File: config.mk
export PLATFORM = asap7
export DESIGN_NAME = pipe_ctrl_unit
export DESIGN_NICKNAME = d
export VERILOG_FILES = /design/src/rtl/pipe_ctrl_pkg.sv /design/src/rtl/pipe_ctrl_unit_decode.sv /design/src/rtl/pipe_ctrl_unit.sv
export SDC_FILE = /design/constraint.sdc
export NUM_CORES = 1
export LEC_CHECK = 0
export ABC_AREA = 0
export BUFFER_PORTS_ARGS = -buffer_cell BUFx4_ASAP7_75t_R
export CAP_MARGIN = 20
export CORE_ASPECT_RATIO = 0.5
export CORE_MARGIN = 1.5
export CORE_UTILIZATION = 59
export CORNER = BC
export CTS_CLUSTER_SIZE = 28
export DETAILED_ROUTE_END_ITERATION = 10
export GPL_TIMING_DRIVEN = 0
export PLACE_DENSITY = 0.91
export SLEW_MARGIN = 5
export SYNTH_ARGS = -nofsm -noshare
export SYNTH_HDL_FRONTEND = slang
export SYNTH_SLANG_ARGS = --single-unit
File: constraint.sdc
# times in ps, capacitances in fF
create_clock -name clk -period 330 [get_ports clk]
set_input_delay 0 -clock clk [delete_from_list [all_inputs] [get_ports clk]]
set_output_delay 0 -clock clk [all_outputs]
set_load 3 [all_outputs]
File: src/rtl/pipe_ctrl_pkg.sv
// Shared opcode map, ALU encodings and the control bundle carried down the pipe.
// Consumed by ctrl_decode and pipe_ctrl_unit.
package pipe_ctrl_pkg;

    localparam logic [5:0] OPC_RTYPE = 6'b000001;
    localparam logic [5:0] OPC_LW    = 6'b100011;
    localparam logic [5:0] OPC_SW    = 6'b101011;
    localparam logic [5:0] OPC_BEQ   = 6'b000100;
    localparam logic [5:0] OPC_J     = 6'b001100;
    localparam logic [5:0] OPC_SLT   = 6'b111000;
    localparam logic [5:0] OPC_SLL   = 6'b111010;
    localparam logic [5:0] OPC_ADDI  = 6'b101000;

    localparam logic [2:0] ALU_NOP   = 3'b000;
    localparam logic [2:0] ALU_SUB   = 3'b001;
    localparam logic [2:0] ALU_RTYPE = 3'b010;
    localparam logic [2:0] ALU_ADD   = 3'b011;
    localparam logic [2:0] ALU_SLT   = 3'b100;
    localparam logic [2:0] ALU_SLL   = 3'b110;

    // mem_to_reg=1 picks the ALU result at writeback, 0 picks load data.
    typedef struct packed {
        logic       reg_dst;
        logic       alu_src;
        logic       branch;
        logic       jump;
        logic [2:0] alu_op;
        logic       mem_read;
        logic       mem_write;
        logic       reg_write;
        logic       mem_to_reg;
    } ctrl_bundle_t;

    localparam ctrl_bundle_t BUBBLE = '0;

endpackage

File: src/rtl/pipe_ctrl_unit_decode.sv
// Pure combinational opcode decoder: control bundle plus whether rt is a source.
// Undefined opcodes decode to BUBBLE.
module ctrl_decode
    import pipe_ctrl_pkg::*;
#(
    parameter int OPC_W = 6
) (
    input  logic [OPC_W-1:0] opcode,
    output ctrl_bundle_t     ctrl,
    output logic             uses_rt
);

    always_comb begin
        ctrl    = BUBBLE;
        uses_rt = 1'b0;
        case (opcode)
            OPC_W'(OPC_RTYPE), OPC_W'(OPC_SLT), OPC_W'(OPC_SLL): begin
                ctrl.reg_dst    = 1'b1;
                ctrl.reg_write  = 1'b1;
                ctrl.mem_to_reg = 1'b1;
                uses_rt         = 1'b1;
                if (opcode == OPC_W'(OPC_SLT))
                    ctrl.alu_op = ALU_SLT;
                else if (opcode == OPC_W'(OPC_SLL))
                    ctrl.alu_op = ALU_SLL;
                else
                    ctrl.alu_op = ALU_RTYPE;
            end
            OPC_W'(OPC_LW): begin
                ctrl.alu_src   = 1'b1;
                ctrl.mem_read  = 1'b1;
                ctrl.reg_write = 1'b1;
                ctrl.alu_op    = ALU_ADD;
            end
            OPC_W'(OPC_SW): begin
                ctrl.alu_src   = 1'b1;
                ctrl.mem_write = 1'b1;
                ctrl.alu_op    = ALU_ADD;
                uses_rt        = 1'b1;
            end
            OPC_W'(OPC_BEQ): begin
                ctrl.branch = 1'b1;
                ctrl.alu_op = ALU_SUB;
                uses_rt     = 1'b1;
            end
            OPC_W'(OPC_J): begin
                ctrl.jump = 1'b1;
            end
            OPC_W'(OPC_ADDI): begin
                ctrl.alu_src    = 1'b1;
                ctrl.reg_write  = 1'b1;
                ctrl.mem_to_reg = 1'b1;
                ctrl.alu_op     = ALU_ADD;
            end
            default: begin
                ctrl    = BUBBLE;
                uses_rt = 1'b0;
            end
        endcase
    end

endmodule

File: src/rtl/pipe_ctrl_unit.sv
// Pipelined control unit: decode, ID/EX-EX/MEM-MEM/WB control registers, load-use
// and branch hazard handling, saturating event counters. Optional illegal-opcode
// pulse enabled by PIPE_CTRL_ILLEGAL_TRAP_EN.
module pipe_ctrl_unit
    import pipe_ctrl_pkg::*;
#(
    parameter int OPC_W   = 6,
    parameter int ALUOP_W = 3,
    parameter int RA_W    = 5,
    parameter int CNT_W   = 16
) (
    input  logic               clk,
    input  logic               rst,
    input  logic               id_valid,
    input  logic [OPC_W-1:0]   id_opcode,
    input  logic [RA_W-1:0]    id_rs,
    input  logic [RA_W-1:0]    id_rt,
    input  logic [RA_W-1:0]    id_rd,
    input  logic               stall_ext,
    input  logic               branch_taken,
    output logic               hazard_stall,
    output logic               pc_src,
    output logic               flush,
    output logic               ex_reg_dst,
    output logic               ex_alu_src,
    output logic               ex_branch,
    output logic               ex_jump,
    output logic [ALUOP_W-1:0] ex_alu_op,
    output logic [RA_W-1:0]    ex_dest,
    output logic               mem_read,
    output logic               mem_write,
    output logic               wb_reg_write,
    output logic               wb_mem_to_reg,
    output logic [CNT_W-1:0]   hazard_cnt,
    output logic [CNT_W-1:0]   flush_cnt,
    output logic               illegal_op
);

    ctrl_bundle_t dec_ctrl;
    ctrl_bundle_t id_ctrl;
    ctrl_bundle_t ex_ctrl;
    logic         dec_uses_rt;
    logic         mem_reg_write;
    logic         mem_mem_to_reg;
    logic         hazard_raw;
    logic         redirect;
    logic         insert_bubble;
    logic [RA_W-1:0] id_dest;

    ctrl_decode #(.OPC_W(OPC_W)) u_decode (
        .opcode  (id_opcode),
        .ctrl    (dec_ctrl),
        .uses_rt (dec_uses_rt)
    );

    assign id_ctrl = id_valid ? dec_ctrl : BUBBLE;
    assign id_dest = !id_valid ? '0 : (dec_ctrl.reg_dst ? id_rd : id_rt);

    assign hazard_raw = ex_ctrl.mem_read & id_valid & (ex_dest != '0) &
                        ((ex_dest == id_rs) | (dec_uses_rt & (ex_dest == id_rt)));
    assign redirect   = (ex_ctrl.branch & branch_taken) | ex_ctrl.jump;

    // A redirect squashes whatever sits in ID, so a coincident load-use stall is moot.
    assign pc_src        = ~stall_ext & redirect;
    assign flush         = pc_src;
    assign hazard_stall  = ~stall_ext & ~redirect & hazard_raw;
    assign insert_bubble = pc_src | hazard_stall;

    assign ex_reg_dst = ex_ctrl.reg_dst;
    assign ex_alu_src = ex_ctrl.alu_src;
    assign ex_branch  = ex_ctrl.branch;
    assign ex_jump    = ex_ctrl.jump;
    assign ex_alu_op  = ALUOP_W'(ex_ctrl.alu_op);

    always_ff @(posedge clk) begin
        if (rst) begin
            ex_ctrl        <= BUBBLE;
            ex_dest        <= '0;
            mem_read       <= 1'b0;
            mem_write      <= 1'b0;
            mem_reg_write  <= 1'b0;
            mem_mem_to_reg <= 1'b0;
            wb_reg_write   <= 1'b0;
            wb_mem_to_reg  <= 1'b0;
            hazard_cnt     <= '0;
            flush_cnt      <= '0;
        end else if (!stall_ext) begin
            ex_ctrl        <= insert_bubble ? BUBBLE : id_ctrl;
            ex_dest        <= insert_bubble ? '0 : id_dest;
            mem_read       <= ex_ctrl.mem_read;
            mem_write      <= ex_ctrl.mem_write;
            mem_reg_write  <= ex_ctrl.reg_write;
            mem_mem_to_reg <= ex_ctrl.mem_to_reg;
            wb_reg_write   <= mem_reg_write;
            wb_mem_to_reg  <= mem_mem_to_reg;
            if (hazard_stall && (hazard_cnt != '1))
                hazard_cnt <= hazard_cnt + CNT_W'(1);
            if (flush && (flush_cnt != '1))
                flush_cnt <= flush_cnt + CNT_W'(1);
        end
    end

`ifdef PIPE_CTRL_ILLEGAL_TRAP_EN
    // Every legal opcode sets at least one control bit, so an all-zero decode of a
    // valid instruction means the opcode is undefined.  Gated so it fires once,
    // on the edge that actually retires the instruction into ID/EX.
    logic illegal_next;
    assign illegal_next = id_valid & (dec_ctrl == BUBBLE) & ~stall_ext & ~insert_bubble;

    always_ff @(posedge clk) begin
        if (rst)
            illegal_op <= 1'b0;
        else
            illegal_op <= illegal_next;
    end
`else
    assign illegal_op = 1'b0;
`endif

endmodule
Word-level counts from Yosys, hierarchy flattened
Cells that the tools add are included.
- add/sub/neg operators: 2
- eq/ne operators: 12
- multiplexer cells: 17
- bitwise operators: 13
- reduce and logical (&&, ||, !) cells: 10
- operators by type and width (kind ; count):
    $add A16 B1 Y16 const B ; 2
    $ne A16 B16 Y1 const B ; 2
    $eq A6 B6 Y1 const B ; 5
    $mux W11 ; 2
    $mux W5 ; 3
    $eq A5 B5 Y1 ; 2
    $reduce_or A5 Y1 ; 2
    $mux W1 ; 9
    $pmux W3 S3 ; 1
    $and A1 B1 Y1 ; 8
    $eq A6 B1 Y1 const B ; 1
    $eq A6 B3 Y1 const B ; 1
    $eq A6 B4 Y1 const B ; 1
    $mux W3 ; 2
    $reduce_or A3 Y1 ; 2
    $reduce_bool A5 Y1 ; 1
    $reduce_and A2 Y1 ; 2
    $reduce_or A4 Y1 ; 1
    $or A1 B1 Y1 ; 3
    $logic_and A1 B1 Y1 ; 2
    $not A1 Y1 ; 2
- register bits: 54
- input bits: 26
- output and inout bits: 52
- word-level logic and storage cells: 72

Longest topological paths before layout
Gate-level depths: netlist of the first run.
- depth in word-level cells: 9
- mapped depth: 8
- depth with buffers taken out: 7

Cells and area by module
A second synthesis of the first run with hierarchy kept.
- cell total of the unflattened synthesis: 334
- area total of the unflattened synthesis: 41.509 um^2
- by module, submodules not included (module ; instances ; cells each ; area each (um^2) ; seq. area each (um^2)):
    pipe_ctrl_unit ; 1 ; 299 ; 38.054 ; 15.746
    ctrl_decode ; 1 ; 35 ; 3.455 ; 0.000

Worst setup path before layout of the first run
Ideal clock, no wire load.
- path type: register to register
- from: reg hazard_cnt[0]
- to: reg hazard_cnt[1]
- setup time: 15.2 ps
- arrival: 205.7 ps
- required time: 314.8 ps
- path slack: 109.1 ps
- stages on the path, launching flop included: 7
- path buffers: 1
- clock period less this slack: 220.9 ps
- path through: DFFHQNx1 > OR5x2 > OR5x1 > BUFx6f > OA211x2 > NAND2x1 > AND3x2
- cells in the longest elaborated chain, start to end: 3
- elaborated cells between the ends (all ways): 4
- those cells by class: add/sub: 1; eq/ne: 1; reduce/logical: 2
- RTL lines (item ; RTL line ; source):
    from (decl) ; pipe_ctrl_unit.sv:34 ; output logic [CNT_W-1:0] hazard_cnt,
    from (signal assigned) ; pipe_ctrl_unit.sv:97 ; hazard_cnt <= hazard_cnt + CNT_W'(1);
    branches (longest 3 deep; another with $add A16 B1 Y16) ; n/a ;
Several ways; the timed one is not identified.
A chain may end at the register's enable or synchronous reset.

Worst setup path after layout of the first run
- from: reg ex_dest[0]
- to: out hazard_stall
- cells in the longest elaborated chain, start to end: 5
- elaborated cells between the ends (all ways): 8
- those cells by class: eq/ne: 2; bitwise: 5; reduce/logical: 1
- RTL lines (item ; RTL line ; source):
    from (decl) ; pipe_ctrl_unit.sv:29 ; output logic [RA_W-1:0] ex_dest,
    from (signal assigned) ; pipe_ctrl_unit.sv:89 ; ex_dest <= insert_bubble ? '0 : id_dest;
    $eq A5 B5 Y1 ; pipe_ctrl_unit.sv:60 ; ((ex_dest == id_rs) | (dec_uses_rt & (ex_dest == id_rt)));
    $and A1 B1 Y1 ; pipe_ctrl_unit.sv:60 ;
    $or A1 B1 Y1 ; pipe_ctrl_unit.sv:60 ;
    $and A1 B1 Y1 * ; pipe_ctrl_unit.sv:59 ; assign hazard_raw = ex_ctrl.mem_read & id_valid & (ex_dest != '0) &
    $and A1 B1 Y1 * ; pipe_ctrl_unit.sv:66 ; assign hazard_stall = ~stall_ext & ~redirect & hazard_raw;
    to (decl) ; pipe_ctrl_unit.sv:21 ; output logic hazard_stall,
Mark *: on every way between the ends. The rest lies on a longest branch, timed or not.

==> metrics.cfg, run 1 <==
[status]
status = complete, no violations

[yosys]
synth_top_cell_by_area = DFFHQNx1
yosysMostFrequentCell = INVx1
synth.top_cell.area_share = 0.355
synth_cells = 364
synth.distinct_cells = 41
syn_area_um2 = 44.3
synth_ff_type = DFFHQNx1
synth.top_cells.by_area = DFFHQNx1, NAND2x1, INVx1
synth_comb_area_leader = simple AND/OR/NAND/NOR gates
syn_area_per_cell_um2 = 0.122
synth_xor_xnor_area_share = 0.0477
synthTopCellsByCount = INVx1, DFFHQNx1, NAND2x1
yosysSeqAreaShare = 0.355
synth_adder_area_share = 0
synth-compound-area-share = 0.179
ys_ff_latch = 54
synthSimpleGateAreaFrac = 0.310
yosys_warnings = 1
syn-num-nets = 390
async_reset_ff_frac = 0

[cts]
clk_pin_slew_ps = 23
cts_hold_buffers = 35
clkLatencyLatePin_ps = 45
cts_made_buffers = 5
cts_buffer_depth = 2
root_buffer = BUFx4
numClockSinks = 54
htree_levels = 2
cts_tree = built
cts_setup_buffers = 0
cts_resized = 0

[detailed_routing]
num_vias = 3750
drtIter0Drc = 118
antenna_left = 0
drt_pre_antenna_iters = 3
wire_per_inst_um = 1.91
drt_wl_total_um = 996
wl_m2_um = 357
wl_m4_um = 104
routed-wl-m3_um = 498
vias_per_cell = 7.18
drc = 0

[placement]
io_buffer_count = 71
dp_hpwl_um = 747
dp_slack_ps = 98.3
place_area_um2 = 52.9
gp_congestion = 0.513

[timing]
relSlewSlack = 0.821
rsz0062_at_grt = no
post-route-min-period_ps = 255
tightest_slew_ps = 57.2
hold_viol = 0
drv_slew = 0
tns_ps = 0
setup_viol = 0
whs_ps = 2.05
fmax_mhz = 3920
skew_ps = 3.13
finalCritPeriodShare = 0.772
fin_ws_ps = 75.1

[job]
drv_cap = 0

[floorplanning]
die_height_um = 9.13
dieArea_um2 = 139
pin_count = 78
core_um2 = 72.5
die-width_um = 15.3
rows = 22
start_util = 0.611

[global_route]
overflow = 0
grt_pass1_vias = 3505
grt_pass1_wl_mm = 1.61
track_usage = 0.0867
grt_max_degree = 18

[critical_path]
cp_max_fo = 9
path_class = reg2out
end_kind = output pin
cp.required_ps = 330
cp-start-kind = register
arrival_ps = 255

[pwr]
vdd_drop_max_v = 0.00440
p_leak_nw = 37.9
intPower_mw = 0.408
clkPwrFrac = 0.388
power_frac_seq = 0.475
powerDensity_nw_per_um2 = 9360
p_switching_mw = 0.124
p_sw_frac = 0.234
comb_power_share = 0.137

[layout]
multiInputGateArea_um2 = 23.8
area_growth_pct = 28.3
fillers = 352
nets = 503
reg_top3 = flush_cnt (16), hazard_cnt (16), ex_dest (5)
drive_gt1_frac = 0.410
regArea_um2 = 15.7
fin_area_um2 = 56.9
antenna_cells = 0

[hold_path]
min_path_type = in2reg

[worst max-delay path, stage by stage, from the launching register on]
cell and delay [ps]:
DFFHQNx1 52, XOR2x2 29, AND5x1 29, OA31x2 28, OAI21x1 24, INVx4 19
BUFx4 24
[final cells by class]
cell class,instances,share of cell area
clock buffer,7,0.0244
inverter,63,0.0497
buffer,22,0.0336
sequential,54,0.277
tie,1,0.000769
clock inverter,1,0.00128
tap,44,0.0226
timing repair buffer,106,0.172
multi-input combinational,224,0.418
[layout by cell type (no fill, tap or decap), types with 2 or more instances in the layout]
cell and instances:
NOR2x1 10, OR5x1 8, AO21x1 21, XOR2x2 10, OR2x2 7, AO22x1 2, BUFx24 2, INVx2 2
OAI21x1 5, AOI21x1 10, XNOR2x1 2, OR4x1 11, NOR2x2 2, BUFx4 76, AND4x1 3, AND2x2 12
BUFx2 48, AOI211x1 2, OR3x1 18, BUFx4f 2, AO32x1 7, OA21x2 3, INVx1 60, BUFx6f 2
NOR3x1 2, AND3x2 3, OR4x2 3, DFFHQNx1 54, AND3x1 22, BUFx3 5, AND5x1 8, NAND2x1 31
OAI22x1 3, OA211x2 11, AO31x2 2
[power by group through the flow]
stage	Combinational, mW	Sequential (mW)	Clock (mW)
2_1_floorplan	0.0445	0.262	0
3_3_place_gp	0.0635	0.263	0
3_5_place_dp	0.0643	0.263	0
4_1_cts	0.0724	0.253	0.206
5_1_grt	0.0758	0.253	0.213
6_report	0.0730	0.253	0.206
[metal layers]
metal | part of all wire | global-route usage
M7 | 0 | 0
M6 | 0 | 0
M2 | 0.36 | 0.189
M3 | 0.50 | 0.178
M4 | 0.10 | 0.0262
M5 | 0.035 | 0.0261
[kinds of logic after synthesis]
group / Yosys count
simple gates: 143
buf+inv: 85
compound gates: 68
flops: 54
xor+xnor: 13
other cells: 1
[worst paths after layout]
| check | startpoint | end | slack [ps] | cells past startpoint |
|---|---|---|---|---|
| worst max-delay path | ex_dest[0]$_SDFFE_PP0N_ | hazard_stall | 75 | 6 |
| worst min-delay path | id_opcode[4] | ex_jump$_SDFFE_PP0N_ | 2 | 5 |
| worst max register to register | ex_dest[1]$_SDFFE_PP0N_ | ex_jump$_SDFFE_PP0N_ | 83 | 9 |
| worst min register to register | hazard_cnt[8]$_SDFFE_PP0P_ | hazard_cnt[8]$_SDFFE_PP0P_ | 40 | 1 |
[per-stage QoR]
| stage | power [mW] | utilization | std cells |
|---|---|---|---|
| finish | 0.532 | 0.784 | 522 |
| global route | 0.542 | 0.784 | 522 |
| CTS | 0.531 | 0.784 | 522 |
| detailed placement | 0.327 | 0.729 | 479 |
| global placement | 0.326 | 0.729 | 479 |
| floorplan | 0.307 | - | 364 |
No activity file was read; power rests on OpenSTA's default activity.
==> run 2: changes to the inputs <==
--- a/config.mk
+++ b/config.mk
@@ -10,12 +10,12 @@
 export CAP_MARGIN = 20
 export CORE_ASPECT_RATIO = 0.5
 export CORE_MARGIN = 1.5
-export CORE_UTILIZATION = 59
+export CORE_UTILIZATION = 55
 export CORNER = BC
 export CTS_CLUSTER_SIZE = 28
 export DETAILED_ROUTE_END_ITERATION = 10
 export GPL_TIMING_DRIVEN = 0
-export PLACE_DENSITY = 0.91
+export PLACE_DENSITY = 0.86
 export SLEW_MARGIN = 5
 export SYNTH_ARGS = -nofsm -noshare
 export SYNTH_HDL_FRONTEND = slang
==> constraint.sdc (replaced) <==
# times in ps, capacitances in fF
create_clock -name clk -period 250 [get_ports clk]
set_input_delay 0 -clock clk [delete_from_list [all_inputs] [get_ports clk]]
set_output_delay 0 -clock clk [all_outputs]
set_load 3 [all_outputs]
==> run 2 against run 1 <==
Combinational power is 33% higher. Non-clock buffer count is 3 higher. Die area is 5.3% higher. Register-to-register slack worse by 77 ps. Utilization is 6.6 points lower. Global-route usage is 0.65 points lower. Largest cell class unchanged.
==> metrics.cfg, run 2 (synthesis gave the netlist of run 1 again) <==
[critical_path]
cp-start-kind = register
cp_max_fo = 9  ; unchanged
end_kind = register
cp_cell_sequence = BUFx3 -> XOR2x2 -> AND5x1 -> OR3x1 -> OA21x2 -> BUFx3 -> OR5x1 -> BUFx2 -> AOI21x1 -> BUFx2
cp.required_ps = 287  ; -43 ps
slowest_stage = DFFHQNx1
ff2ff_setup_slack_ps = 7  ; -77 ps
path_class = reg2reg
slowest_delay_ps = 43  ; -9 ps
arrival_ps = 281  ; +26 ps

[timing]
tns_ps = 0  ; unchanged
tightest_slew_ps = 47.0  ; -10.2 ps
skew_ps = 2.98  ; -0.149 ps
rsz0062_at_grt = no
post-route-min-period_ps = 243
hold_viol = 0  ; unchanged
setup_viol = 0  ; unchanged
drv_slew = 0  ; unchanged
fin_ws_ps = 6.63  ; -68.5 ps
whs_ps = 2.13  ; +0.0832 ps
fmax_mhz = 4110
relSlewSlack = 0.853  ; +0.0320
finalCritPeriodShare = 0.973

[placement]
dp_hpwl_um = 727  ; -2.7%
place_area_um2 = 52.9  ; +0.11%
placed_cells = 481  ; +0.42%
dp_slack_ps = 17.8  ; -80.5 ps
io_buffer_count = 71  ; unchanged
gp_congestion = 0.528  ; +3.0%

[floorplanning]
core_um2 = 78.5  ; +8.2%
pin_count = 78  ; unchanged
dieArea_um2 = 147  ; +5.3%
die_height_um = 9.35  ; +2.4%
start_util = 0.565  ; -0.0466
die-width_um = 15.7  ; +2.9%
rows = 23  ; +4.5%

[job]
drv_cap = 0  ; unchanged

[layout]
area_growth_pct = 27.2
reg_top3 = flush_cnt (16), hazard_cnt (16), ex_dest (5)
nets = 506  ; +0.60%
drive_gt1_frac = 0.413  ; +0.00246
fin_area_um2 = 56.4  ; -0.82%
stdcell_count = 526  ; +0.77%
fin_util = 0.719  ; -0.0657
final_common_cell = BUFx4
antenna_cells = 0  ; unchanged
final_cell_mix = BUFx4, INVx1, DFFHQNx1

[cts]
clkLatencyLatePin_ps = 44  ; about the same
numClockSinks = 54  ; unchanged
cts_buffer_depth = 2  ; unchanged
cts_made_buffers = 5  ; unchanged
root_buffer = BUFx4
htree_levels = 2  ; unchanged
cts_resized = 0  ; unchanged
cts_tree = built
clk_pin_slew_ps = 21  ; -2 ps

[pwr]
p_leak_nw = 37.5  ; -1.0%
p_total_mw = 0.590  ; +11%
vdd_drop_max_v = 0.00532  ; +21%
powerDensity_nw_per_um2 = 10500  ; +12%

[detailed_routing]
wl_m4_um = 92  ; -12%
antenna_left = 0  ; unchanged
wire_per_inst_um = 1.82  ; -4.6%
drtIter0Drc = 58  ; -51%
drc = 0  ; unchanged
vias_per_cell = 6.90  ; -3.9%
routed-wl-m3_um = 454  ; -8.8%
num_vias = 3630  ; -3.2%
drt_wl_total_um = 957  ; -3.9%
wl_m2_um = 365  ; +2.2%
drt_pre_antenna_iters = 3  ; unchanged

[hold_path]
min_path_type = in2reg

[global_route]
grt_max_degree = 15  ; -3
grt_pass1_wl_mm = 1.55  ; -3.7%
track_usage = 0.0802  ; -0.00647
grt_pass1_vias = 3326  ; -5.1%
overflow = 0  ; unchanged

[status]
status = complete, no violations

==> run 2: per-layer routing <==
metal / up-vias / GRT usage / share of wire
M2: 1875 / 0.179 / 0.38
M6: 0 / 0 / 0
M1: 1468 / - / -
M5: 0 / 0.0259 / 0.047
M4: 60 / 0.0268 / 0.096
M7: - / 0 / 0
M3: 227 / 0.157 / 0.47
==> run 2: where the power goes <==
group,internal [mW],switching [mW]
logic,0.0529,0.0440
clock network,0.0588,0.101
registers,0.329,0.00414
==> run 2: area by class of cell <==
type | count | area (µm²)
Fill cell | 409 | 22.1
Clock buffer | 7 | 0.656
Multi-Input combinational cell | 224 | 23.8
Sequential cell | 54 | 15.7
Tap cell | 46 | 1.34
Inverter | 63 | 2.83
Timing Repair Buffer | 109 | 10.1
Tie cell | 1 | 0.0437
Buffer | 22 | 1.91
==> run 2: critical path: cells and delay by family (launching register included) <==
family	cells	cell delay [ps]
AO/OA/AOI/OAI	2	25
XOR/XNOR	1	19
flip-flops	1	43
buffers and inverters	4	67
AND/OR/NAND/NOR	3	80
==> run 2: final timing paths <==
path | startpoint | to | cells after the start
max | ex_dest[0]$_SDFFE_PP0N_ | ex_jump$_SDFFE_PP0N_ | 10
min | id_opcode[4] | ex_jump$_SDFFE_PP0N_ | 5
max reg2reg | ex_dest[0]$_SDFFE_PP0N_ | ex_jump$_SDFFE_PP0N_ | 10
min reg2reg | hazard_cnt[8]$_SDFFE_PP0P_ | hazard_cnt[8]$_SDFFE_PP0P_ | 1
==> run 2: what timing repair did <==
action	in CTS	in global routing
setup buffers	0	4
setup endpoints to repair	0	1
endpoints found under the hold margin	22	0
hold buffers	34	0
==> run 3: changes to the inputs <==
==> constraint.sdc (replaced) <==
# times in ps, capacitances in fF
create_clock -name clk -period 250 [get_ports clk]
set_input_delay 62.5 -clock clk [delete_from_list [all_inputs] [get_ports clk]]
set_output_delay 62.5 -clock clk [all_outputs]
set_load 3 [all_outputs]
==> run 3 against run 2 <==
The flow now finishes with violations (setup timing). Final cell count decreased by 5.1%. Highest routed layer unchanged. Hold slack improved by 38 ps. Utilization decreased by 2.0 points. Critical path depth decreased by 4. Critical endpoint is now hazard_stall. Global-route usage decreased by 0.29 points. First-iteration DRC count increased by 26%. Critical path type is now reg2out. Power decreased by 1.4%. Non-clock buffer count decreased by 27. Design area decreased by 2.7%. Register-to-register slack improved by 12 ps.
==> metrics.cfg, run 3 (synthesis gave the netlist of run 1 again) <==
[cts]
cts_hold_buffers = 0  ; -100%
cts_tree = built
clk_pin_slew_ps = 20  ; about the same
clkLatencyLatePin_ps = 44  ; about the same
cts_buffer_depth = 2  ; unchanged
root_buffer = BUFx4
cts_made_buffers = 5  ; unchanged
htree_levels = 2  ; unchanged
numClockSinks = 54  ; unchanged

[detailed_routing]
antenna_left = 0  ; unchanged
vias_per_cell = 7.13  ; +3.3%
num_vias = 3557  ; -2.0%
drtIter0Drc = 73  ; +26%
drt_pre_antenna_iters = 4  ; +1
drt_wl_total_um = 925  ; -3.3%
drc = 0  ; unchanged
wire_per_inst_um = 1.85  ; +1.9%

[hold_path]
holdPathEnd = ex_alu_op[1]$_SDFFE_PP0N_
min_path_type = in2reg
hold_path.startpoint = id_opcode[2]
whs_path_depth = 3  ; -2

[timing]
rsz0062_at_grt = yes
setup_viol = 1  ; +1
hold_viol = 0  ; unchanged
fmax_mhz = 3710  ; -9.7%
drv_slew = 0  ; unchanged
fin_ws_ps = -19.4  ; -26.1 ps
finalCritPeriodShare = 1.08  ; +0.104
post-route-min-period_ps = 269  ; +26.1 ps
skew_ps = 3.12  ; +0.138 ps
relSlewSlack = 0.853  ; about the same
tightest_slew_ps = 47.2  ; +0.187 ps

[critical_path]
path_class = reg2out
ff2ff_path_depth = 7  ; -3
cp_cell_sequence = XOR2x2 -> AND5x1 -> OA31x2 -> OAI21x1 -> INVx4 -> BUFx6f
slowest_stage = DFFHQNx1
slowest_delay_ps = 43  ; about the same
r2r_end = flush_cnt[4]$_SDFFE_PP0P_
cp.required_ps = 188  ; -100 ps
r2r-start = flush_cnt[0]$_SDFFE_PP0P_
ff2ff_setup_slack_ps = 18  ; +12 ps
cp-start-kind = register
cp_max_fo = 4  ; -5
arrival_ps = 207  ; -74 ps
end_kind = output pin
path_buf_inv = 2  ; -2
cp_top_family = flip-flops

[layout]
nets = 479  ; -5.3%
fin_area_um2 = 54.9  ; -2.7%
fillers = 442  ; +8.1%
final_cell_mix = BUFx4, INVx1, DFFHQNx1
reg_top3 = flush_cnt (16), hazard_cnt (16), ex_dest (5)
drive_gt1_frac = 0.389  ; -0.0240
final_common_cell = BUFx4
area_growth_pct = 23.8
fin_util = 0.699  ; -0.0195
antenna_cells = 0  ; unchanged

[status]
violations = setup timing
status = finished with violations

[floorplanning]
die_height_um = 9.35  ; unchanged
die-width_um = 15.7  ; unchanged
start_util = 0.565  ; unchanged
dieArea_um2 = 147  ; unchanged
core_um2 = 78.5  ; unchanged
rows = 23  ; unchanged
pin_count = 78  ; unchanged

[global_route]
track_usage = 0.0773  ; -0.00286
grt_pass1_vias = 3213  ; -3.4%
grt_max_degree = 15  ; unchanged
overflow = 0  ; unchanged
grt_pass1_wl_mm = 1.49  ; -3.8%

[placement]
place_area_um2 = 52.9  ; unchanged
gp_congestion = 0.528  ; unchanged
dp_hpwl_um = 727  ; unchanged
io_buffer_count = 71  ; unchanged

[pwr]
powerDensity_nw_per_um2 = 10600  ; +1.3%
p_leak_nw = 36.9  ; -1.6%
vdd_drop_max_v = 0.00537  ; +1.1%

[job]
drv_cap = 0  ; unchanged

[run 3: cell count changes in the layout (fill, tap and decap cells not counted)]
| cell | previous run | this run |
|---|---|---|
| BUFx2 | 49 | 14 |
| BUFx4 | 76 | 75 |
| AO21x2 | 0 | 1 |
| AND5x1 | 8 | 7 |
| NAND2x1 | 31 | 30 |
| INVx2 | 2 | 4 |
| NAND2x2 | 0 | 1 |
| BUFx3 | 9 | 17 |
| INVx1 | 60 | 58 |
| AO21x1 | 21 | 20 |
| BUFx6f | 2 | 3 |
| AND5x2 | 0 | 1 |
[run 3: per-stage QoR]
step                      setup WS, ps  hold WS, ps  setup TNS (ps)  total power [mW]  cells
after floorplan                   3.41         37.6               0             0.405    364
after global placement           -41.4         39.4           -69.2             0.431    481
after detailed placement         -41.2         39.3           -74.7             0.432    481
after CTS                        -21.3         39.3           -21.3             0.582    498
after global routing             -26.3         39.1           -26.3             0.595    499
final                            -19.4         40.1           -19.4             0.581    499
[run 3: worst max-delay path by stage]
stage	from	end	depth (start not counted)
floorplan	id_opcode[4]	hazard_stall	6
global placement	id_rt[2]	hazard_stall	7
detailed placement	id_rt[2]	hazard_stall	7
CTS	ex_dest[1]$_SDFFE_PP0N_	hazard_stall	6
global route	ex_dest[2]$_SDFFE_PP0N_	hazard_stall	6
finish	ex_dest[2]$_SDFFE_PP0N_	hazard_stall	6
[run 3: layout make-up]
class | count | area [µm²] | share of cell area
multi-input cells | 224 | 24.0 | 0.438
flip-flops and latches | 54 | 15.7 | 0.287
repair buffers | 83 | 8.34 | 0.152
inverters | 63 | 2.86 | 0.0521
plain buffers | 21 | 1.84 | 0.0335
well taps | 46 | 1.34 | 0.0244
clock buffers | 7 | 0.656 | 0.0120
tie cells | 1 | 0.0437 | 0.000797
[run 3: routing by layer]
layer	vias up	GRT usage	routed length, µm
M2	1850	0.178	353
M5	0	0.0259	45
M6	0	0	0
M4	62	0.0274	98
M3	232	0.145	427
M1	1413	-	-
M7	-	0	0
[run 3: worst reg2reg max path, stage by stage (launching register included)]
cell and delay (ps):
DFFHQNx1 55, OR5x1 45, OR3x1 32, NOR2x1 13, BUFx3 21, OR3x1 23, XNOR2x2 24, AND2x2 14
[run 3: report_power, final]
part / leakage (nW) / switching [mW] / internal, mW
combinational: 27.6 / 0.0435 / 0.0472
clock: 0.468 / 0.0997 / 0.0587
sequential: 8.88 / 0.00317 / 0.329
[run 3: what timing repair did]
action	CTS	global route
setup buffers	10	2
gates resized for setup	7	2
endpoints found under the setup margin	3	2
pin swaps	4	3
endpoints found under the hold margin	0	0
